[config.mk]
export PLATFORM = asap7
export DESIGN_NAME = xf100_exu_alu_arb_flat
export DESIGN_NICKNAME = d
export VERILOG_FILES = /design/src/rtl/xf100_exu_alu_arb_pkg.sv /design/src/rtl/xf100_exu_alu_arb_if.sv /design/src/rtl/xf100_exu_alu.sv /design/src/rtl/xf100_exu_alu_arb.sv /design/src/flat_wrapper.sv
export SDC_FILE = /design/constraint.sdc
export NUM_CORES = 1
export LEC_CHECK = 0
export BUFFER_PORTS_ARGS = -buffer_cell BUFx4_ASAP7_75t_R
export CORE_UTILIZATION = 43
export CORNER = TC
export DETAILED_ROUTE_END_ITERATION = 8
export HOLD_SLACK_MARGIN = 15.0
export PLACE_DENSITY = 0.67
export RECOVER_POWER = 50
export SETUP_SLACK_MARGIN = 40.0
export SLEW_MARGIN = 30
export SYNTH_ARGS = -nofsm -noshare
export SYNTH_HDL_FRONTEND = slang
export SYNTH_SLANG_ARGS = --single-unit
[constraint.sdc]
# times in ps, capacitances in fF
create_clock -name clk -period 1410 [get_ports clk]
set_input_delay 211.5 -clock clk [delete_from_list [all_inputs] [get_ports clk]]
set_output_delay 211.5 -clock clk [all_outputs]
set_load 5 [all_outputs]
[src/rtl/xf100_exu_alu_arb_pkg.sv]
// ----------------------------------------------------------------------------
// xf100_exu_alu_arb_pkg
// Shared widths, ALU info-bus layout and the ALU opcode enum for the EXU
// ALU arbiter slice. alu_info() packs an opcode and the op2-is-immediate flag
// into an ALU info word.
// ----------------------------------------------------------------------------
package xf100_exu_alu_arb_pkg;

  localparam int XF100_XLEN          = 32;
  localparam int XF100_RFIDX_WIDTH   = 5;
  localparam int XF100_ALU_ARB_DEPTH = 2;

  // ALU info bus: [3:0] opcode, [4] second operand taken from imm
  localparam int ALU_INFO_OP_LSB = 0;
  localparam int ALU_INFO_OP_W   = 4;
  localparam int ALU_INFO_OP2IMM = 4;
  localparam int ALU_INFO_WIDTH  = 5;

  typedef enum logic [3:0] {
    ALU_ADD  = 4'd0,
    ALU_SUB  = 4'd1,
    ALU_SLT  = 4'd2,
    ALU_SLTU = 4'd3,
    ALU_XOR  = 4'd4,
    ALU_OR   = 4'd5,
    ALU_AND  = 4'd6,
    ALU_LUI  = 4'd7,
    ALU_SLL  = 4'd8,
    ALU_SRL  = 4'd9,
    ALU_SRA  = 4'd10
  } alu_op_e;

  function automatic logic [ALU_INFO_WIDTH-1:0] alu_info(input alu_op_e op, input logic op2_imm);
    logic [ALU_INFO_WIDTH-1:0] info;
    info = '0;
    info[ALU_INFO_OP_LSB +: ALU_INFO_OP_W] = op;
    info[ALU_INFO_OP2IMM] = op2_imm;
    return info;
  endfunction

endpackage

[src/rtl/xf100_exu_alu_arb_if.sv]
// ----------------------------------------------------------------------------
// xf100_exu_alu_arb_if
// Bundles the two ALU request channels (r0 = decode issue, r1 = helper) and
// the writeback-side result channel.
//   master : requesters + writeback consumer (drives requests, wbck_ready)
//   slave  : the arbiter (drives rN_ready, wbck_*, arb_busy)
// ----------------------------------------------------------------------------
interface xf100_exu_alu_arb_if
  import xf100_exu_alu_arb_pkg::*;
#(
  parameter int XLEN    = XF100_XLEN,
  parameter int RFIDX_W = XF100_RFIDX_WIDTH,
  parameter int INFO_W  = ALU_INFO_WIDTH
);
  logic               r0_valid;
  logic               r0_ready;
  logic [INFO_W-1:0]  r0_info;
  logic [XLEN-1:0]    r0_rs1;
  logic [XLEN-1:0]    r0_rs2;
  logic [XLEN-1:0]    r0_imm;
  logic               r0_rd_en;
  logic [RFIDX_W-1:0] r0_rdidx;

  logic               r1_valid;
  logic               r1_ready;
  logic [INFO_W-1:0]  r1_info;
  logic [XLEN-1:0]    r1_rs1;
  logic [XLEN-1:0]    r1_rs2;
  logic [XLEN-1:0]    r1_imm;
  logic               r1_rd_en;
  logic [RFIDX_W-1:0] r1_rdidx;

  logic               wbck_valid;
  logic               wbck_ready;
  logic               wbck_en;
  logic [XLEN-1:0]    wbck_data;
  logic [RFIDX_W-1:0] wbck_rdidx;
  logic               wbck_src;
  logic               arb_busy;

  modport master (
    output r0_valid, r0_info, r0_rs1, r0_rs2, r0_imm, r0_rd_en, r0_rdidx,
    output r1_valid, r1_info, r1_rs1, r1_rs2, r1_imm, r1_rd_en, r1_rdidx,
    output wbck_ready,
    input  r0_ready, r1_ready,
    input  wbck_valid, wbck_en, wbck_data, wbck_rdidx, wbck_src, arb_busy
  );

  modport slave (
    input  r0_valid, r0_info, r0_rs1, r0_rs2, r0_imm, r0_rd_en, r0_rdidx,
    input  r1_valid, r1_info, r1_rs1, r1_rs2, r1_imm, r1_rd_en, r1_rdidx,
    input  wbck_ready,
    output r0_ready, r1_ready,
    output wbck_valid, wbck_en, wbck_data, wbck_rdidx, wbck_src, arb_busy
  );
endinterface

[src/rtl/xf100_exu_alu.sv]
// ----------------------------------------------------------------------------
// xf100_exu_alu
// Purely combinational integer ALU.
//   info : ALU info bus (opcode + op2-is-imm flag)
//   rs1, rs2, imm : operands
//   res  : result; add/sub wrap, slt/sltu give 0/1, lui passes imm,
//          shift opcodes yield 0
// ----------------------------------------------------------------------------
module xf100_exu_alu
  import xf100_exu_alu_arb_pkg::*;
#(
  parameter int XLEN   = XF100_XLEN,
  parameter int INFO_W = ALU_INFO_WIDTH
)(
  input  logic [INFO_W-1:0] info,
  input  logic [XLEN-1:0]   rs1,
  input  logic [XLEN-1:0]   rs2,
  input  logic [XLEN-1:0]   imm,
  output logic [XLEN-1:0]   res
);
  logic [XLEN-1:0] op2_s;
  alu_op_e         op_s;

  assign op2_s = info[ALU_INFO_OP2IMM] ? imm : rs2;
  assign op_s  = alu_op_e'(info[ALU_INFO_OP_LSB +: ALU_INFO_OP_W]);

  // Opcode decode and result select
  always_comb begin
    res = '0;
    case (op_s)
      ALU_ADD:  res = rs1 + op2_s;
      ALU_SUB:  res = rs1 - op2_s;
      ALU_SLT:  res = {{(XLEN-1){1'b0}}, ($signed(rs1) < $signed(op2_s))};
      ALU_SLTU: res = {{(XLEN-1){1'b0}}, (rs1 < op2_s)};
      ALU_XOR:  res = rs1 ^ op2_s;
      ALU_OR:   res = rs1 | op2_s;
      ALU_AND:  res = rs1 & op2_s;
      ALU_LUI:  res = imm;
      ALU_SLL, ALU_SRL, ALU_SRA: res = '0;
      default:  res = '0;
    endcase
  end
endmodule

[src/rtl/xf100_exu_alu_arb.sv]
// ----------------------------------------------------------------------------
// xf100_exu_alu_arb
// Round-robin arbiter sharing one xf100_exu_alu between requester r0 (decode
// issue) and r1 (helper). The granted op executes in the accept cycle and its
// result is queued in a DEPTH-entry in-order FIFO toward writeback.
//   clk, rst : clock, asynchronous active-high reset
//   flush    : synchronous flush; blocks accepts and empties the FIFO
//   bus      : request channels, writeback head, arb_busy (slave side)
// ----------------------------------------------------------------------------
module xf100_exu_alu_arb
  import xf100_exu_alu_arb_pkg::*;
#(
  parameter int XLEN    = XF100_XLEN,
  parameter int RFIDX_W = XF100_RFIDX_WIDTH,
  parameter int INFO_W  = ALU_INFO_WIDTH,
  parameter int DEPTH   = XF100_ALU_ARB_DEPTH
)(
  input  logic               clk,
  input  logic               rst,
  input  logic               flush,
  xf100_exu_alu_arb_if.slave bus
);
  localparam int PTR_W   = (DEPTH > 1) ? $clog2(DEPTH) : 1;
  localparam int CNT_W   = PTR_W + 1;
  localparam int ENTRY_W = XLEN + RFIDX_W + 2;
  localparam logic [PTR_W-1:0] PTR_ONE   = PTR_W'(1);
  localparam logic [CNT_W-1:0] CNT_ONE   = CNT_W'(1);
  localparam logic [CNT_W-1:0] CNT_DEPTH = CNT_W'(DEPTH);

  // Entry layout {src, rd_en, rdidx, data}
  logic [ENTRY_W-1:0] fifo_mem_r [DEPTH];
  logic [PTR_W-1:0]   wr_ptr_r;
  logic [PTR_W-1:0]   rd_ptr_r;
  logic [CNT_W-1:0]   cnt_r;
  logic               last_grant_r;

  logic               wbck_valid_s;
  logic               pop_s;
  logic               space_s;
  logic               grant_s;
  logic               push_s;
  logic [INFO_W-1:0]  info_s;
  logic [XLEN-1:0]    rs1_s;
  logic [XLEN-1:0]    rs2_s;
  logic [XLEN-1:0]    imm_s;
  logic               rd_en_s;
  logic [RFIDX_W-1:0] rdidx_s;
  logic [XLEN-1:0]    alu_res_s;
  logic [ENTRY_W-1:0] head_s;

  assign wbck_valid_s = (cnt_r != '0);
  assign pop_s        = wbck_valid_s & bus.wbck_ready;
  // A full FIFO can still accept when the head leaves in the same cycle
  assign space_s      = (cnt_r < CNT_DEPTH) | pop_s;

  // Round-robin grant; the lone valid requester always wins, otherwise the
  // one that was not accepted last
  always_comb begin
    grant_s = 1'b0;
    if (bus.r0_valid && bus.r1_valid) begin
      grant_s = ~last_grant_r;
    end else if (bus.r1_valid) begin
      grant_s = 1'b1;
    end else begin
      grant_s = 1'b0;
    end
  end

  assign bus.r0_ready = bus.r0_valid & ~grant_s & space_s & ~flush & ~rst;
  assign bus.r1_ready = bus.r1_valid &  grant_s & space_s & ~flush & ~rst;
  assign push_s       = (bus.r0_valid & bus.r0_ready) | (bus.r1_valid & bus.r1_ready);

  // Route the granted payload into the shared ALU
  always_comb begin
    info_s  = bus.r0_info;
    rs1_s   = bus.r0_rs1;
    rs2_s   = bus.r0_rs2;
    imm_s   = bus.r0_imm;
    rd_en_s = bus.r0_rd_en;
    rdidx_s = bus.r0_rdidx;
    if (grant_s) begin
      info_s  = bus.r1_info;
      rs1_s   = bus.r1_rs1;
      rs2_s   = bus.r1_rs2;
      imm_s   = bus.r1_imm;
      rd_en_s = bus.r1_rd_en;
      rdidx_s = bus.r1_rdidx;
    end else begin
      info_s  = bus.r0_info;
      rs1_s   = bus.r0_rs1;
      rs2_s   = bus.r0_rs2;
      imm_s   = bus.r0_imm;
      rd_en_s = bus.r0_rd_en;
      rdidx_s = bus.r0_rdidx;
    end
  end

  xf100_exu_alu #(
    .XLEN   (XLEN),
    .INFO_W (INFO_W)
  ) u_alu (
    .info (info_s),
    .rs1  (rs1_s),
    .rs2  (rs2_s),
    .imm  (imm_s),
    .res  (alu_res_s)
  );

  // Result FIFO, pointers, occupancy and round-robin history
  always_ff @(posedge clk or posedge rst) begin
    if (rst) begin
      cnt_r        <= '0;
      wr_ptr_r     <= '0;
      rd_ptr_r     <= '0;
      last_grant_r <= 1'b1;
      for (int i = 0; i < DEPTH; i++) begin
        fifo_mem_r[i] <= '0;
      end
    end else if (flush) begin
      // Storage is left as-is; with cnt at zero nothing in it is visible
      cnt_r    <= '0;
      wr_ptr_r <= '0;
      rd_ptr_r <= '0;
    end else begin
      if (push_s) begin
        fifo_mem_r[wr_ptr_r] <= {grant_s, rd_en_s, rdidx_s, alu_res_s};
        wr_ptr_r             <= wr_ptr_r + PTR_ONE;
        last_grant_r         <= grant_s;
      end
      if (pop_s) begin
        rd_ptr_r <= rd_ptr_r + PTR_ONE;
      end
      if (push_s && !pop_s) begin
        cnt_r <= cnt_r + CNT_ONE;
      end else if (pop_s && !push_s) begin
        cnt_r <= cnt_r - CNT_ONE;
      end else begin
        cnt_r <= cnt_r;
      end
    end
  end

  assign head_s         = fifo_mem_r[rd_ptr_r];
  assign bus.wbck_valid = wbck_valid_s;
  assign bus.wbck_src   = head_s[ENTRY_W-1];
  assign bus.wbck_en    = head_s[ENTRY_W-2];
  assign bus.wbck_rdidx = head_s[XLEN +: RFIDX_W];
  assign bus.wbck_data  = head_s[XLEN-1:0];
  assign bus.arb_busy   = wbck_valid_s;
endmodule

[src/flat_wrapper.sv]
// flat-port wrapper written by rule: the top's interface ports become plain ports
module xf100_exu_alu_arb_flat import xf100_exu_alu_arb_pkg::*;
#(
  parameter int XLEN    = XF100_XLEN,
  parameter int RFIDX_W = XF100_RFIDX_WIDTH,
  parameter int INFO_W  = ALU_INFO_WIDTH,
  parameter int DEPTH   = XF100_ALU_ARB_DEPTH
)
  (clk, rst, flush, bus_r0_valid, bus_r0_info, bus_r0_rs1, bus_r0_rs2, bus_r0_imm, bus_r0_rd_en, bus_r0_rdidx, bus_r1_valid, bus_r1_info, bus_r1_rs1, bus_r1_rs2, bus_r1_imm, bus_r1_rd_en, bus_r1_rdidx, bus_wbck_ready, bus_r0_ready, bus_r1_ready, bus_wbck_valid, bus_wbck_en, bus_wbck_data, bus_wbck_rdidx, bus_wbck_src, bus_arb_busy);
  xf100_exu_alu_arb_if #(.XLEN(XLEN), .RFIDX_W(RFIDX_W), .INFO_W(INFO_W)) bus_i ();
  input  logic clk;
  input  logic rst;
  input  logic flush;
  input wire logic [$bits(bus_i.r0_valid)-1:0] bus_r0_valid;
  input wire logic [$bits(bus_i.r0_info)-1:0] bus_r0_info;
  input wire logic [$bits(bus_i.r0_rs1)-1:0] bus_r0_rs1;
  input wire logic [$bits(bus_i.r0_rs2)-1:0] bus_r0_rs2;
  input wire logic [$bits(bus_i.r0_imm)-1:0] bus_r0_imm;
  input wire logic [$bits(bus_i.r0_rd_en)-1:0] bus_r0_rd_en;
  input wire logic [$bits(bus_i.r0_rdidx)-1:0] bus_r0_rdidx;
  input wire logic [$bits(bus_i.r1_valid)-1:0] bus_r1_valid;
  input wire logic [$bits(bus_i.r1_info)-1:0] bus_r1_info;
  input wire logic [$bits(bus_i.r1_rs1)-1:0] bus_r1_rs1;
  input wire logic [$bits(bus_i.r1_rs2)-1:0] bus_r1_rs2;
  input wire logic [$bits(bus_i.r1_imm)-1:0] bus_r1_imm;
  input wire logic [$bits(bus_i.r1_rd_en)-1:0] bus_r1_rd_en;
  input wire logic [$bits(bus_i.r1_rdidx)-1:0] bus_r1_rdidx;
  input wire logic [$bits(bus_i.wbck_ready)-1:0] bus_wbck_ready;
  output wire logic [$bits(bus_i.r0_ready)-1:0] bus_r0_ready;
  output wire logic [$bits(bus_i.r1_ready)-1:0] bus_r1_ready;
  output wire logic [$bits(bus_i.wbck_valid)-1:0] bus_wbck_valid;
  output wire logic [$bits(bus_i.wbck_en)-1:0] bus_wbck_en;
  output wire logic [$bits(bus_i.wbck_data)-1:0] bus_wbck_data;
  output wire logic [$bits(bus_i.wbck_rdidx)-1:0] bus_wbck_rdidx;
  output wire logic [$bits(bus_i.wbck_src)-1:0] bus_wbck_src;
  output wire logic [$bits(bus_i.arb_busy)-1:0] bus_arb_busy;
  assign bus_i.r0_valid = bus_r0_valid;
  assign bus_i.r0_info = bus_r0_info;
  assign bus_i.r0_rs1 = bus_r0_rs1;
  assign bus_i.r0_rs2 = bus_r0_rs2;
  assign bus_i.r0_imm = bus_r0_imm;
  assign bus_i.r0_rd_en = bus_r0_rd_en;
  assign bus_i.r0_rdidx = bus_r0_rdidx;
  assign bus_i.r1_valid = bus_r1_valid;
  assign bus_i.r1_info = bus_r1_info;
  assign bus_i.r1_rs1 = bus_r1_rs1;
  assign bus_i.r1_rs2 = bus_r1_rs2;
  assign bus_i.r1_imm = bus_r1_imm;
  assign bus_i.r1_rd_en = bus_r1_rd_en;
  assign bus_i.r1_rdidx = bus_r1_rdidx;
  assign bus_i.wbck_ready = bus_wbck_ready;
  assign bus_r0_ready = bus_i.r0_ready;
  assign bus_r1_ready = bus_i.r1_ready;
  assign bus_wbck_valid = bus_i.wbck_valid;
  assign bus_wbck_en = bus_i.wbck_en;
  assign bus_wbck_data = bus_i.wbck_data;
  assign bus_wbck_rdidx = bus_i.wbck_rdidx;
  assign bus_wbck_src = bus_i.wbck_src;
  assign bus_arb_busy = bus_i.arb_busy;
  xf100_exu_alu_arb #(.XLEN(XLEN), .RFIDX_W(RFIDX_W), .INFO_W(INFO_W), .DEPTH(DEPTH)) u_core (.clk(clk), .rst(rst), .flush(flush), .bus(bus_i));
endmodule
# After elaboration in Yosys (flattened, before gate mapping)
# Cells that the tools add are included.
# Widths: inputs -> output; s select.
# word_totals
n_memories,0
reg_bits,83
input_bits,220
rom_bits,0
latch_bits,0
word_cells,82
ram_bits,0
# classes
shifts,0
eq_ne,7
mul,0
n_reduce_logical,12
bitwise_logic,22
n_mux,23
n_div,0
addsub,6
magnitude_cmp,6
# ops
cell,count
$pmux 32 s8,1
$mux 39,4
$mux 32,4
$bwmux 78,1
$lt 32x32->1,2
$demux 39 s1,1
$add 32x32->32,1
$and 32x32->32,1
$or 32x32->32,1
$sub 32x32->32,1
$xor 32x32->32,1
$eq 4x3->1 const B,4
$and 1x1->1,11
$mux 5,2
$eq 4x2->1 const B,2
$mux 1,7
$mux 2,3
$reduce_bool 2->1,3
$eq 4x1->1 const B,1
$ge 2x2->1 const B,2
$logic_and 1x1->1,4
$logic_not 4->1,1
$not 1->1,4
$not 1->2,2
other kinds (9),12

# Depth between registers and ports, before layout
# Gate-level depths: netlist (run 1).
# logic_depth
ltp_word,14
ltp_mapped,21

# Hierarchy
# From an unflattened synthesis (run 1), not the netlist that was laid out.
# hier_totals
hier_cells,1519
area_unflattened_um2,178.474
# modules_own_cells
mod,instances,cells_per_inst,seq_area_each_um2,area_per_inst_um2
xf100_exu_alu,1,865,0.000,95.076
xf100_exu_alu_arb,1,654,31.464,83.398

# Least setup slack after synthesis (run 1)
# No wires, ideal clock.
# synth_path
path_type,input to output
from,input rst
to,output bus_r1_ready
stages,4
setup_slack_ps,574.6
arrival_time_ps,623.9
t_required_ps,1198.5
path_cell_list,INVx1 > OA211x2 > NAND2x1 > INVx1
# synth_via
elab_chain_len,2
# synth_rtl
element,line,rtl
"start, declared",flat_wrapper.sv:12,input logic rst;
$not 1->1,xf100_exu_alu_arb.sv:70,assign bus.r1_ready = bus.r1_valid & grant_s & space_s & ~flush & ~rst;
$and 1x1->1,xf100_exu_alu_arb.sv:70,
"end, declared",flat_wrapper.sv:30,output wire logic [$bits(bus_i.r1_ready)-1:0] bus_r1_ready;
# No other way between the ends.

# Worst setup path in the final report (run 1)
# layout_path
from,input bus_r0_valid
to,register u_core.fifo_mem_r[0] in the netlist's numbering
# layout_via
elab_chain_len,10
# layout_rtl
element,line,rtl
"start, declared",flat_wrapper.sv:14,input wire logic [$bits(bus_i.r0_valid)-1:0] bus_r0_valid;
branches (longest 10 deep; another with $sub 32x32->32),-,
"end signal, assigned by index",xf100_exu_alu_arb.sv:126,"fifo_mem_r[wr_ptr_r] <= {grant_s, rd_en_s, rdidx_s, alu_res_s};"
"end, declared",xf100_exu_alu_arb.sv:31,logic [ENTRY_W-1:0] fifo_mem_r [DEPTH];
# Several ways; the timed one is not identified.
# A chain may end at the register's enable or synchronous reset.

==> results of run 1 <==
## synthesized netlist by cell type (7+ instances only)
cell | number | area, sq um
AOI21x1 | 57 | 6.65
INVx1 | 100 | 4.37
AO221x1 | 30 | 4.37
OR2x2 | 52 | 4.55
AO21x1 | 210 | 18.4
AO32x1 | 26 | 3.03
AOI211x1 | 7 | 1.22
AOI22x1 | 9 | 1.31
AND3x1 | 56 | 4.90
NOR2x1 | 33 | 2.89
MAJx2 | 32 | 4.20
OA31x2 | 24 | 5.25
OA21x2 | 154 | 15.7
XNOR2x2 | 15 | 2.41
OAI21x1 | 54 | 6.30
AND5x1 | 10 | 1.17
AO211x2 | 10 | 2.33
NAND2x2 | 7 | 1.02
AND4x1 | 46 | 4.69
AO222x2 | 8 | 1.40
NAND3x1 | 14 | 2.25
AND2x2 | 169 | 14.8
NAND2x1 | 209 | 18.3
NOR3x1 | 17 | 2.73
DFFASRHQNx1 | 83 | 31.5
AO31x2 | 19 | 4.43
OR4x1 | 13 | 1.33
BUFx3 | 8 | 0.700
AO22x1 | 28 | 3.67
OR3x1 | 62 | 5.42
OA211x2 | 87 | 10.1
BUFx2 | 105 | 7.65
## final cells by class
type / instances / area share (%)
inverters: 103 / 1.96
multi-input cells: 1480 / 67.8
well taps: 160 / 2.00
clock buffers: 11 / 0.838
clock inverters: 4 / 0.125
repair buffers: 280 / 12.2
tie cells: 83 / 1.56
flip-flops and latches: 83 / 13.5
## flip-flops by register name, summed over array words and instances (netlist names)
register	flops
u_core.cnt_r	2
u_core.fifo_mem_r	78
u_core.last_grant_r	1
u_core.rd_ptr_r	1
u_core.wr_ptr_r	1
## per-layer routing
| metal | global-route usage [%] | up-vias | wire length (um) |
|---|---|---|---|
| M1 | - | 6972 | - |
| M2 | 33.9 | 10300 | 2490 |
| M3 | 23.1 | 1568 | 2730 |
| M4 | 5.44 | 152 | 966 |
| M5 | 1.86 | 0 | 127 |
| M6 | 0 | 0 | 0 |
| M7 | 0 | - | 0 |
## power by group through the flow
| stage | combinational [uW] | sequential [uW] | clock (uW) |
|---|---|---|---|
| after floorplan | 296 | 115 | 0 |
| after global placement | 361 | 116 | 0 |
| after detailed placement | 366 | 116 | 0 |
| after CTS | 366 | 115 | 54.1 |
| after global routing | 382 | 116 | 56.3 |
| final | 368 | 114 | 52.8 |
## final timing paths
| check | from | endpoint | depth (start not counted) |
|---|---|---|---|
| max in group asynchronous | rst | u_core.fifo_mem_r[7] | 5 |
| worst max register to register | u_core.last_grant_r | u_core.fifo_mem_r[0] | 18 |
| worst min register to register | u_core.fifo_mem_r[38] | u_core.fifo_mem_r[38] | 1 |
| worst max-delay path | bus_r0_valid | u_core.fifo_mem_r[0] | 19 |
| min in group asynchronous | rst | u_core.fifo_mem_r[38] | 2 |
| worst min-delay path | u_core.fifo_mem_r[38] | u_core.fifo_mem_r[38] | 1 |
## kinds of logic after synthesis
group / after synthesis / share of synthesized area (%)
AOI/OAI and AO/OA: 738 / 42.5
xor gates and xnor gates: 16 / 1.26
buffers and inverters: 221 / 6.71
DFF: 83 / 15.5
and+or+nand+nor: 691 / 31.7
other: 1 / 0.0215
adders and majority gates: 35 / 2.37
## critical path: stages
cell,delay [ps]
BUFx4,24
INVx1,73
OA21x2,87
BUFx6f,51
OA211x2,74
OR3x1,45
NAND2x1,64
AND4x2,57
AND4x1,40
AOI211x1,31
OA21x2,29
MAJx2,29
MAJx2,29
FAx1,24
NOR2x1,19
AO33x2,42
AO221x1,37
AO21x1,31
AO31x2,23
## metrics by stage
| step | power (uW) | instances | setup WS [ps] | hold WS [ps] |
|---|---|---|---|---|
| final | 535 | 2204 | 428 | 59.5 |
| after global placement | 477 | 2183 | 444 | 58.4 |
| after floorplan | 411 | 1867 | 575 | 55.8 |
| after detailed placement | 482 | 2187 | 435 | 59.5 |
| after CTS | 535 | 2202 | 496 | 59.5 |
| after global routing | 555 | 2204 | 407 | 61.3 |
==> metrics.csv, run 1 <==
metric,value,unit
Mapped Area,203,sq um
final non-filler cell area,233,sq um
pin count of the biggest net entering global routing,94,
leak pwr,0.185,uW
WL final,6310,um
port bufs,262,
Clock power frac,9.9,%
global-route usage over all layers,13.1,%
drt pass-1 iters,6,
VDD IR max,1050,uV
Yosys warnings,1,
drt wl/cell,2.86,um
insertion delay to the later sink of the worst-skew pair,56,ps
Netlist cell types,45,
worst hold path type,reg -> reg,
area of the multi-input gates,158,sq um
"Req. time, crit path",1460,ps
Max Cap Viol,0,
vias after detailed routing,19000,
combinational power share,68.8,%
# fillers,2607,
share of layout cells above drive strength 1,43.3,%
fraction of registers with async set or reset after synthesis,100,%
"Period Utilization, post-route",69.7,%
Internal,300,uW
Sequential Area,31.5,sq um
TritonCTS clock tree,done,
Final setup viols,0,
vias in the first global route,16100,
DR DRC count,0,
Die H,23.7,um
Post-Syn Instances,1785,
Die ar.,564,sq um
sequential share of the synthesized area,15.5,%
CORE AREA,469,sq um
post-cts sizing count,0,
CTS root buf,BUFx8,
die width,23.7,um
GR Overflow Total,0,
Rows,80,
synthesis-stage register bit count,83,
status,"complete, no violations",
FF-to-FF setup slack,601,ps
RSZ-0062 raised after global routing,no,
"commonest non-fill, non-tap cells in the layout","BUFx4 (262), AO21x1 (210), NAND2x1 (209)",
Sink Count,83,
Worst EP arrival,1032,ps
Most used DFF post-synth,DFFASRHQNx1,
CP endpoint kind,flip-flop,
Detailed Place HPWL,5130,um
CTS Hold Buffers Added,0,
Area Growth Syn to Fin,14.7,%
clk_skew,4.33,ps
Post-Place Cell Area,231,sq um
ANT nets after route,0,
vias per inst,8.63,
Longest Clk Path Bufs,2,
switch share,43.9,%
CTS buffer count,9,
syn avg cell area,0.114,sq um
Net Sw Power,235,uW
pwr/cell area,2300,nW/um^2
Slew Limit Fails,0,
Slew @ Worst Pin,217,ps
Setup Crit Path Kind,in -> reg,
time the worst path needs with I/O delays and setup,982,ps
layout net count,2263,
"Hold Vio Cnt, Final",0,
Placer Congestion,0.620,
diode count,0,
H-tree levels,3,
headroom to the max-slew limit,32.2,%
setup bufs post-CTS,0,
"most common cell after layout, fill and taps aside",BUFx4,
sequential fraction of design power,21.4,%
Top Ports,263,
Starting Density,43.4,%
Total Neg Setup Slack,0,ps
"Reg clk slew, reported paths",18,ps
final core utilization,49.7,%
Worst Setup Start Kind,input port,
first-pass GRT wire length,9270,um
Max Fclk,1.02,GHz
CP Max Fanout,83,
Iter 0 DRT Violations,560,
(Power assumes the default switching activity.)
==> run 2: changes to the inputs <==
Settings changed: ABC_AREA set to 1, PLACE_DENSITY 0.67 to 0.66.
Clock period 1410 ps to 1026 ps, I/O delays scaled along.
==> run 2 against run 1 <==
Wire length rose by 5.6%. Sequential power rose by 65%. Via count rose by 8.2%. Largest power group unchanged. Sequential cell count did not move. Utilization fell by 0.37 points. Cell count rose by 28%. Critical endpoint is now u_core.fifo_mem_r[39]. Worst hold slack got worse by 3.8 ps. Combinational power rose by 150%. Clock skew fell by 1.0 ps. Largest cell class unchanged. Synthesized cell count rose by 32%. Area after synthesis rose by 19%.
==> metrics.csv, run 2 <==
metric,value,unit,change
fraction of registers with async set or reset after synthesis,100,%,unchanged
CTS buffer count,9,,unchanged
worst hold path type,reg -> reg,,
"Reg clk slew, reported paths",16,ps,-2 ps
share of layout cells above drive strength 1,21.3,%,-22 points
WL final,6660,um,+5.6%
DR DRC count,0,,unchanged
Mapped Area,242,sq um,+19%
Netlist cell types,40,,-11%
first-pass GRT wire length,10200,um,+9.5%
Largest Register,u_core.fifo_mem_r,,
Max Cap Viol,0,,unchanged
setup bufs post-CTS,0,,unchanged
area of the multi-input gates,187,sq um,+18%
Rows,87,,+8.8%
Non-Filler Instances,2816,,+28%
sequential share of the synthesized area,13.0,%,-2.5 points
"Req. time, crit path",1073,ps,-387 ps
Yosys warnings,1,,unchanged
"top cells by area, synth","NAND2x1 (22%), OAI21x1 (14%), DFFASRHQNx1 (13%)",,
max reg flops,78,,unchanged
headroom to the max-slew limit,17.3,%,-15 points
pwr/cell area,4240,nW/um^2,+85%
Post-Syn Instances,2358,,+32%
dominant cell type by area after synthesis,NAND2x1,,
Sequential Area,31.5,sq um,unchanged
Placed Cells,2794,,+28%
synthesis-stage register bit count,83,,unchanged
global-route usage over all layers,12.0,%,-1.1 points
Die ar.,662,sq um,+18%
vias in the first global route,18500,,+14%
Iter 0 DRT Violations,346,,-38%
Die H,25.7,um,+8.4%
VDD IR max,1190,uV,+14%
RSZ-0062 raised after global routing,no,,
Setup Crit Path Kind,in -> reg,,
Worst Setup Start Kind,input port,,
leak pwr,0.205,uW,+11%
Top Ports,263,,unchanged
insertion delay to the later sink of the worst-skew pair,55,ps,-2 ps
die width,25.7,um,+8.4%
drt wl/cell,2.37,um,-17%
Post-Place Cell Area,271,sq um,+17%
time the worst path needs with I/O delays and setup,838,ps,
post-cts sizing count,0,,unchanged
GR Overflow Total,0,,unchanged
Max Fclk,1.19,GHz,
final non-filler cell area,275,sq um,+18%
CTS root buf,BUFx8,,
Synth top area share,22.1,%,+6.7 points
status,"complete, no violations",,
"commonest non-fill, non-tap cells in the layout","NAND2x1 (613), INVx1 (309), OAI21x1 (292)",,
Sink Count,83,,unchanged
vias per inst,7.31,,-15%
TritonCTS clock tree,done,,
CTS Hold Buffers Added,0,,unchanged
Placer Congestion,0.640,,+3.2%
CP Cell Sequence,BUFx4 -> INVx1 -> OAI21x1 -> BUFx24 -> BUFx24 -> NAND2x1 -> OA21x2 -> INVx1 -> AOI21x1 -> NOR2x1 -> NOR2x1 -> NAND2x1 -> NOR2x1 -> INVx1 -> OAI21x1 -> AOI221x1 -> FAx1 -> INVx1 -> AO32x1 -> AO221x1 -> AOI21x1 -> AOI21x1,,
Detailed Place HPWL,5760,um,+12%
pin count of the biggest net entering global routing,126,,+34%
largest registers,"u_core.fifo_mem_r: 78 flops, u_core.cnt_r: 2 flops",,
Longest Clk Path Bufs,2,,unchanged
"Period Utilization, post-route",81.7,%,
Post-synth top cells,"NAND2x1 (613), INVx1 (309), OAI21x1 (292), NOR2x1 (289), AOI21x1 (230)",,
most used cell along the critical path,INVx1,,
Most used DFF post-synth,DFFASRHQNx1,,
clk_skew,3.30,ps,-1.03 ps
Slew Limit Fails,0,,unchanged
slowest stage cell on the critical path,BUFx24,,
port bufs,262,,unchanged
diode count,0,,unchanged
Area Growth Syn to Fin,13.5,%,
Worst path max stage delay,58,ps,-30 ps
Final setup viols,0,,unchanged
Slew @ Worst Pin,265,ps,+47.9 ps
buffers and inverters on the worst path,7,,+4
Starting Density,43.5,%,+0.16 points
CP endpoint kind,flip-flop,,
"Hold Vio Cnt, Final",0,,unchanged
family with the most delay on the worst path,compound AO/OA/AOI/OAI gates,,
Worst EP arrival,885,ps,-147 ps
CP Max Fanout,101,,+22%
vias after detailed routing,20600,,+8.2%
# fillers,3133,,+20%
final core utilization,49.4,%,-0.37 points
Total Neg Setup Slack,0,ps,unchanged
top-count cell post-synth,NAND2x1,,
CORE AREA,557,sq um,+19%
ANT nets after route,0,,unchanged
syn avg cell area,0.103,sq um,-9.8%
H-tree levels,3,,unchanged
"most common cell after layout, fill and taps aside",NAND2x1,,
drt pass-1 iters,4,,-2
Final Hold Slack,55.7,ps,-3.77 ps
layout net count,2862,,+26%
==> run 2: cell types whose count changed after synthesis, sizes merged, moves of 69 or more <==
cell / previous run / this run
AND2: 169 / 74
AO21: 211 / 95
AOI21: 57 / 230
INV: 103 / 322
NAND2: 216 / 626
NOR2: 33 / 298
OA21: 154 / 85
OA211: 87 / 15
OAI21: 54 / 292
==> run 2: area by class of cell <==
type	count	share of cell area [%]
Clock buffer	11	0.673
Clock inverter	3	0.106
Inverter	322	5.20
Multi-Input combinational cell	1853	68.1
Sequential cell	83	11.4
Tap cell	174	1.85
Tie cell	83	1.32
Timing Repair Buffer	287	11.3
==> run 2: logic make-up after synthesis <==
kind of cell	Yosys count	share of synthesized area, %
buf+inv	421	9.76
xor+xnor	16	1.06
compound gates	748	35.0
fa+ha+maj	33	1.88
other cells	1	0.0181
flops	83	13.0
simple gates	1056	39.3
==> run 2: path summary, 6_finish.rpt <==
path,startpoint,to,slack [ps],depth (start not counted)
setup / recovery,bus_r0_valid,u_core.fifo_mem_r[39],188,22
hold / removal,u_core.fifo_mem_r[52],u_core.fifo_mem_r[52],56,1
setup reg to reg,u_core.last_grant_r,u_core.fifo_mem_r[39],250,19
hold reg to reg,u_core.fifo_mem_r[52],u_core.fifo_mem_r[52],56,1
max in group asynchronous,rst,u_core.fifo_mem_r[61],676,3
min in group asynchronous,rst,u_core.fifo_mem_r[71],154,2
==> run 2: metal layers <==
layer	up-vias	global-route usage, %	wire length [um]
M1	8029	-	-
M2	11100	29.3	2620
M3	1330	22.4	3000
M4	136	5.10	902
M5	2	1.71	131
M6	0	0	2
M7	-	0	0
==> run 2: power breakdown <==
part / internal, uW / switching, uW / total [uW]
clock: 36.5 / 33.9 / 70.4
sequential: 162 / 26.7 / 188
combinational: 331 / 577 / 908
==> run 2: metrics by stage <==
stage / worst slack, ps / power [uW]
finish: 188 / 1170
global route: 193 / 1210
CTS: 245 / 1160
detailed placement: 187 / 1090
global placement: 200 / 1080
floorplan: 300 / 930
==> run 3: changes to the inputs <==
Settings changed: PLACE_DENSITY 0.66 to 0.69.
Clock period 1026 ps to 684 ps, I/O delays scaled along.
==> run 3 against run 2 <==
The run now ends with max-slew violations unresolved. Die area is the same. Sequential share of layout area shrank 0.25 points. Setup slack lost 130 ps. Combinational power grew 54%. Critical path depth grew 1. Largest cell class unchanged. Largest power group unchanged.
==> metrics.csv, run 3 (same netlist as run 2, synthesis figures left out) <==
metric,value,unit,change
status,finished with violations,,
failing checks,max-slew violations,,
"Reg clk slew, reported paths",18,ps,+2 ps
Placer Congestion,0.708,,+11%
Max Fclk,1.60,GHz,
setup bufs post-CTS,0,,unchanged
leak pwr,0.213,uW,+3.5%
Area Growth Syn to Fin,16.0,%,
CP Max Fanout,12,,-88%
pin count of the biggest net entering global routing,84,,-33%
GR Overflow Total,0,,unchanged
"Hold Vio Cnt, Final",0,,unchanged
insertion delay to the later sink of the worst-skew pair,55,ps,about the same
port bufs,262,,unchanged
CTS Hold Buffers Added,0,,unchanged
CTS buffer count,9,,unchanged
Starting Density,43.5,%,unchanged
CP endpoint kind,flip-flop,,
share of layout cells above drive strength 1,23.5,%,+2.2 points
# fillers,3069,,-2.0%
Sequential Area,31.5,sq um,unchanged
"most common cell after layout, fill and taps aside",NAND2x1,,
Iter 0 DRT Violations,382,,+10%
Slew Limit Fails,84,,+84
Total Neg Setup Slack,0,ps,unchanged
slowest stage cell on the critical path,DFFASRHQNx1,,
Worst Setup Start Kind,flip-flop,,
worst hold path type,reg -> reg,,
ANT nets after route,0,,unchanged
Setup Crit Path Kind,reg -> reg,,
Max Cap Viol,0,,unchanged
CORE AREA,557,sq um,unchanged
Longest Clk Path Bufs,2,,unchanged
diode count,0,,unchanged
clk_skew,3.82,ps,+0.517 ps
Rows,87,,unchanged
drt wl/cell,2.31,um,-2.5%
Die ar.,662,sq um,unchanged
Top Ports,263,,unchanged
WL final,6670,um,+0.14%
"commonest non-fill, non-tap cells in the layout","NAND2x1 (613), INVx1 (309), OAI21x1 (292)",,
Final Hold Slack,56.0,ps,+0.275 ps
max reg flops,78,,unchanged
CP Cell Sequence,INVx1 -> AOI21x1 -> BUFx2 -> BUFx6f -> NAND2x1 -> NAND2x1 -> NAND2x1 -> INVx1 -> OAI21x1 -> NAND2x2 -> NAND2x1 -> NOR2x1 -> INVx1 -> OAI21x1 -> OAI21x1 -> OAI21x1 -> AOI221x1 -> FAx1 -> INVx1 -> AO32x1 -> AO221x1 -> AOI21x1 -> AOI21x1,,
H-tree levels,3,,unchanged
final core utilization,50.5,%,+1.1 points
DR DRC count,0,,unchanged
Largest Register,u_core.fifo_mem_r,,
Pwr Total,1790,uW,+53%
VDD IR max,1640,uV,+37%
die width,25.7,um,unchanged
TritonCTS clock tree,done,,
vias after detailed routing,20800,,+1.1%
Slew @ Worst Pin,374,ps,+109 ps
largest registers,"u_core.fifo_mem_r: 78 flops, u_core.cnt_r: 2 flops",,
RSZ-0062 raised after global routing,no,,
Die H,25.7,um,unchanged
time the worst path needs with I/O delays and setup,627,ps,
Final setup viols,0,,unchanged
vias per inst,7.20,,-1.5%
Worst EP arrival,672,ps,-213 ps
vias in the first global route,19000,,+2.9%
Sink Count,83,,unchanged
headroom to the max-slew limit,-16.8,%,-34 points
area of the multi-input gates,187,sq um,unchanged
Worst path max stage delay,64,ps,+6 ps
global-route usage over all layers,12.1,%,+0.099 points
CTS root buf,BUFx8,,
"Period Utilization, post-route",91.6,%,
layout net count,2936,,+2.6%
Detailed Place HPWL,5860,um,+1.8%
pwr/cell area,6360,nW/um^2,+50%
"Req. time, crit path",729,ps,-344 ps
drt pass-1 iters,5,,+1
first-pass GRT wire length,10300,um,+1.3%
## run 3: worst paths after layout
kind	start	to	slack, ps	cells after the start
max in group asynchronous	rst	u_core.last_grant_r	383	3
hold reg to reg	u_core.fifo_mem_r[54]	u_core.fifo_mem_r[54]	56	1
hold / removal	u_core.fifo_mem_r[54]	u_core.fifo_mem_r[54]	56	1
min in group asynchronous	rst	u_core.fifo_mem_r[18]	165	3
setup / recovery	u_core.last_grant_r	u_core.fifo_mem_r[0]	57	23
setup reg to reg	u_core.last_grant_r	u_core.fifo_mem_r[0]	57	23
## run 3: routing by layer
layer	up-vias	part of all wire (%)	routed length [um]	track usage (%)
M3	1382	45	3010	22.6
M7	-	0	0	0
M1	8178	-	-	-
M6	0	0.015	1	0
M5	2	2.8	186	2.31
M4	158	14	923	4.72
M2	11100	38	2550	29.4
## run 3: stage by stage
step                setup WS, ps  area (sq um)  instances
global placement            27.0           278       2874
global route                27.4           281       2891
CTS                         75.1           281       2889
detailed placement          19.5           278       2874
finish                      57.2           281       2891
floorplan                   82.5           246       2440
## run 3: layout make-up
cell class | instances | area share, %
multi-input cells | 1853 | 66.6
repair buffers | 361 | 13.3
flip-flops and latches | 83 | 11.2
inverters | 322 | 5.09
well taps | 174 | 1.81
tie cells | 83 | 1.29
clock buffers | 11 | 0.648
clock inverters | 4 | 0.114
## run 3: where the power goes
part | leakage, uW | internal [uW] | switching, uW
logic | 0.196 | 529 | 871
clock network | 0.00281 | 53.5 | 50.3
registers | 0.0142 | 243 | 40.7
## run 3: repair_timing
item | 4_1_cts | 5_1_grt
gates resized for setup | 0 | 2
endpoints found under the hold margin | 0 | 0
endpoints found under the setup margin | 0 | 2
## run 3: worst max-delay path, delay by kind of cell (launching register included)
kind                     cells  cell delay (ps)
flip-flops                   1               64
buffers and inverters        6              155
AND/OR/NAND/NOR              6              108
adder cells (fa/ha/maj)      1               31
AO/OA/AOI/OAI               10              247
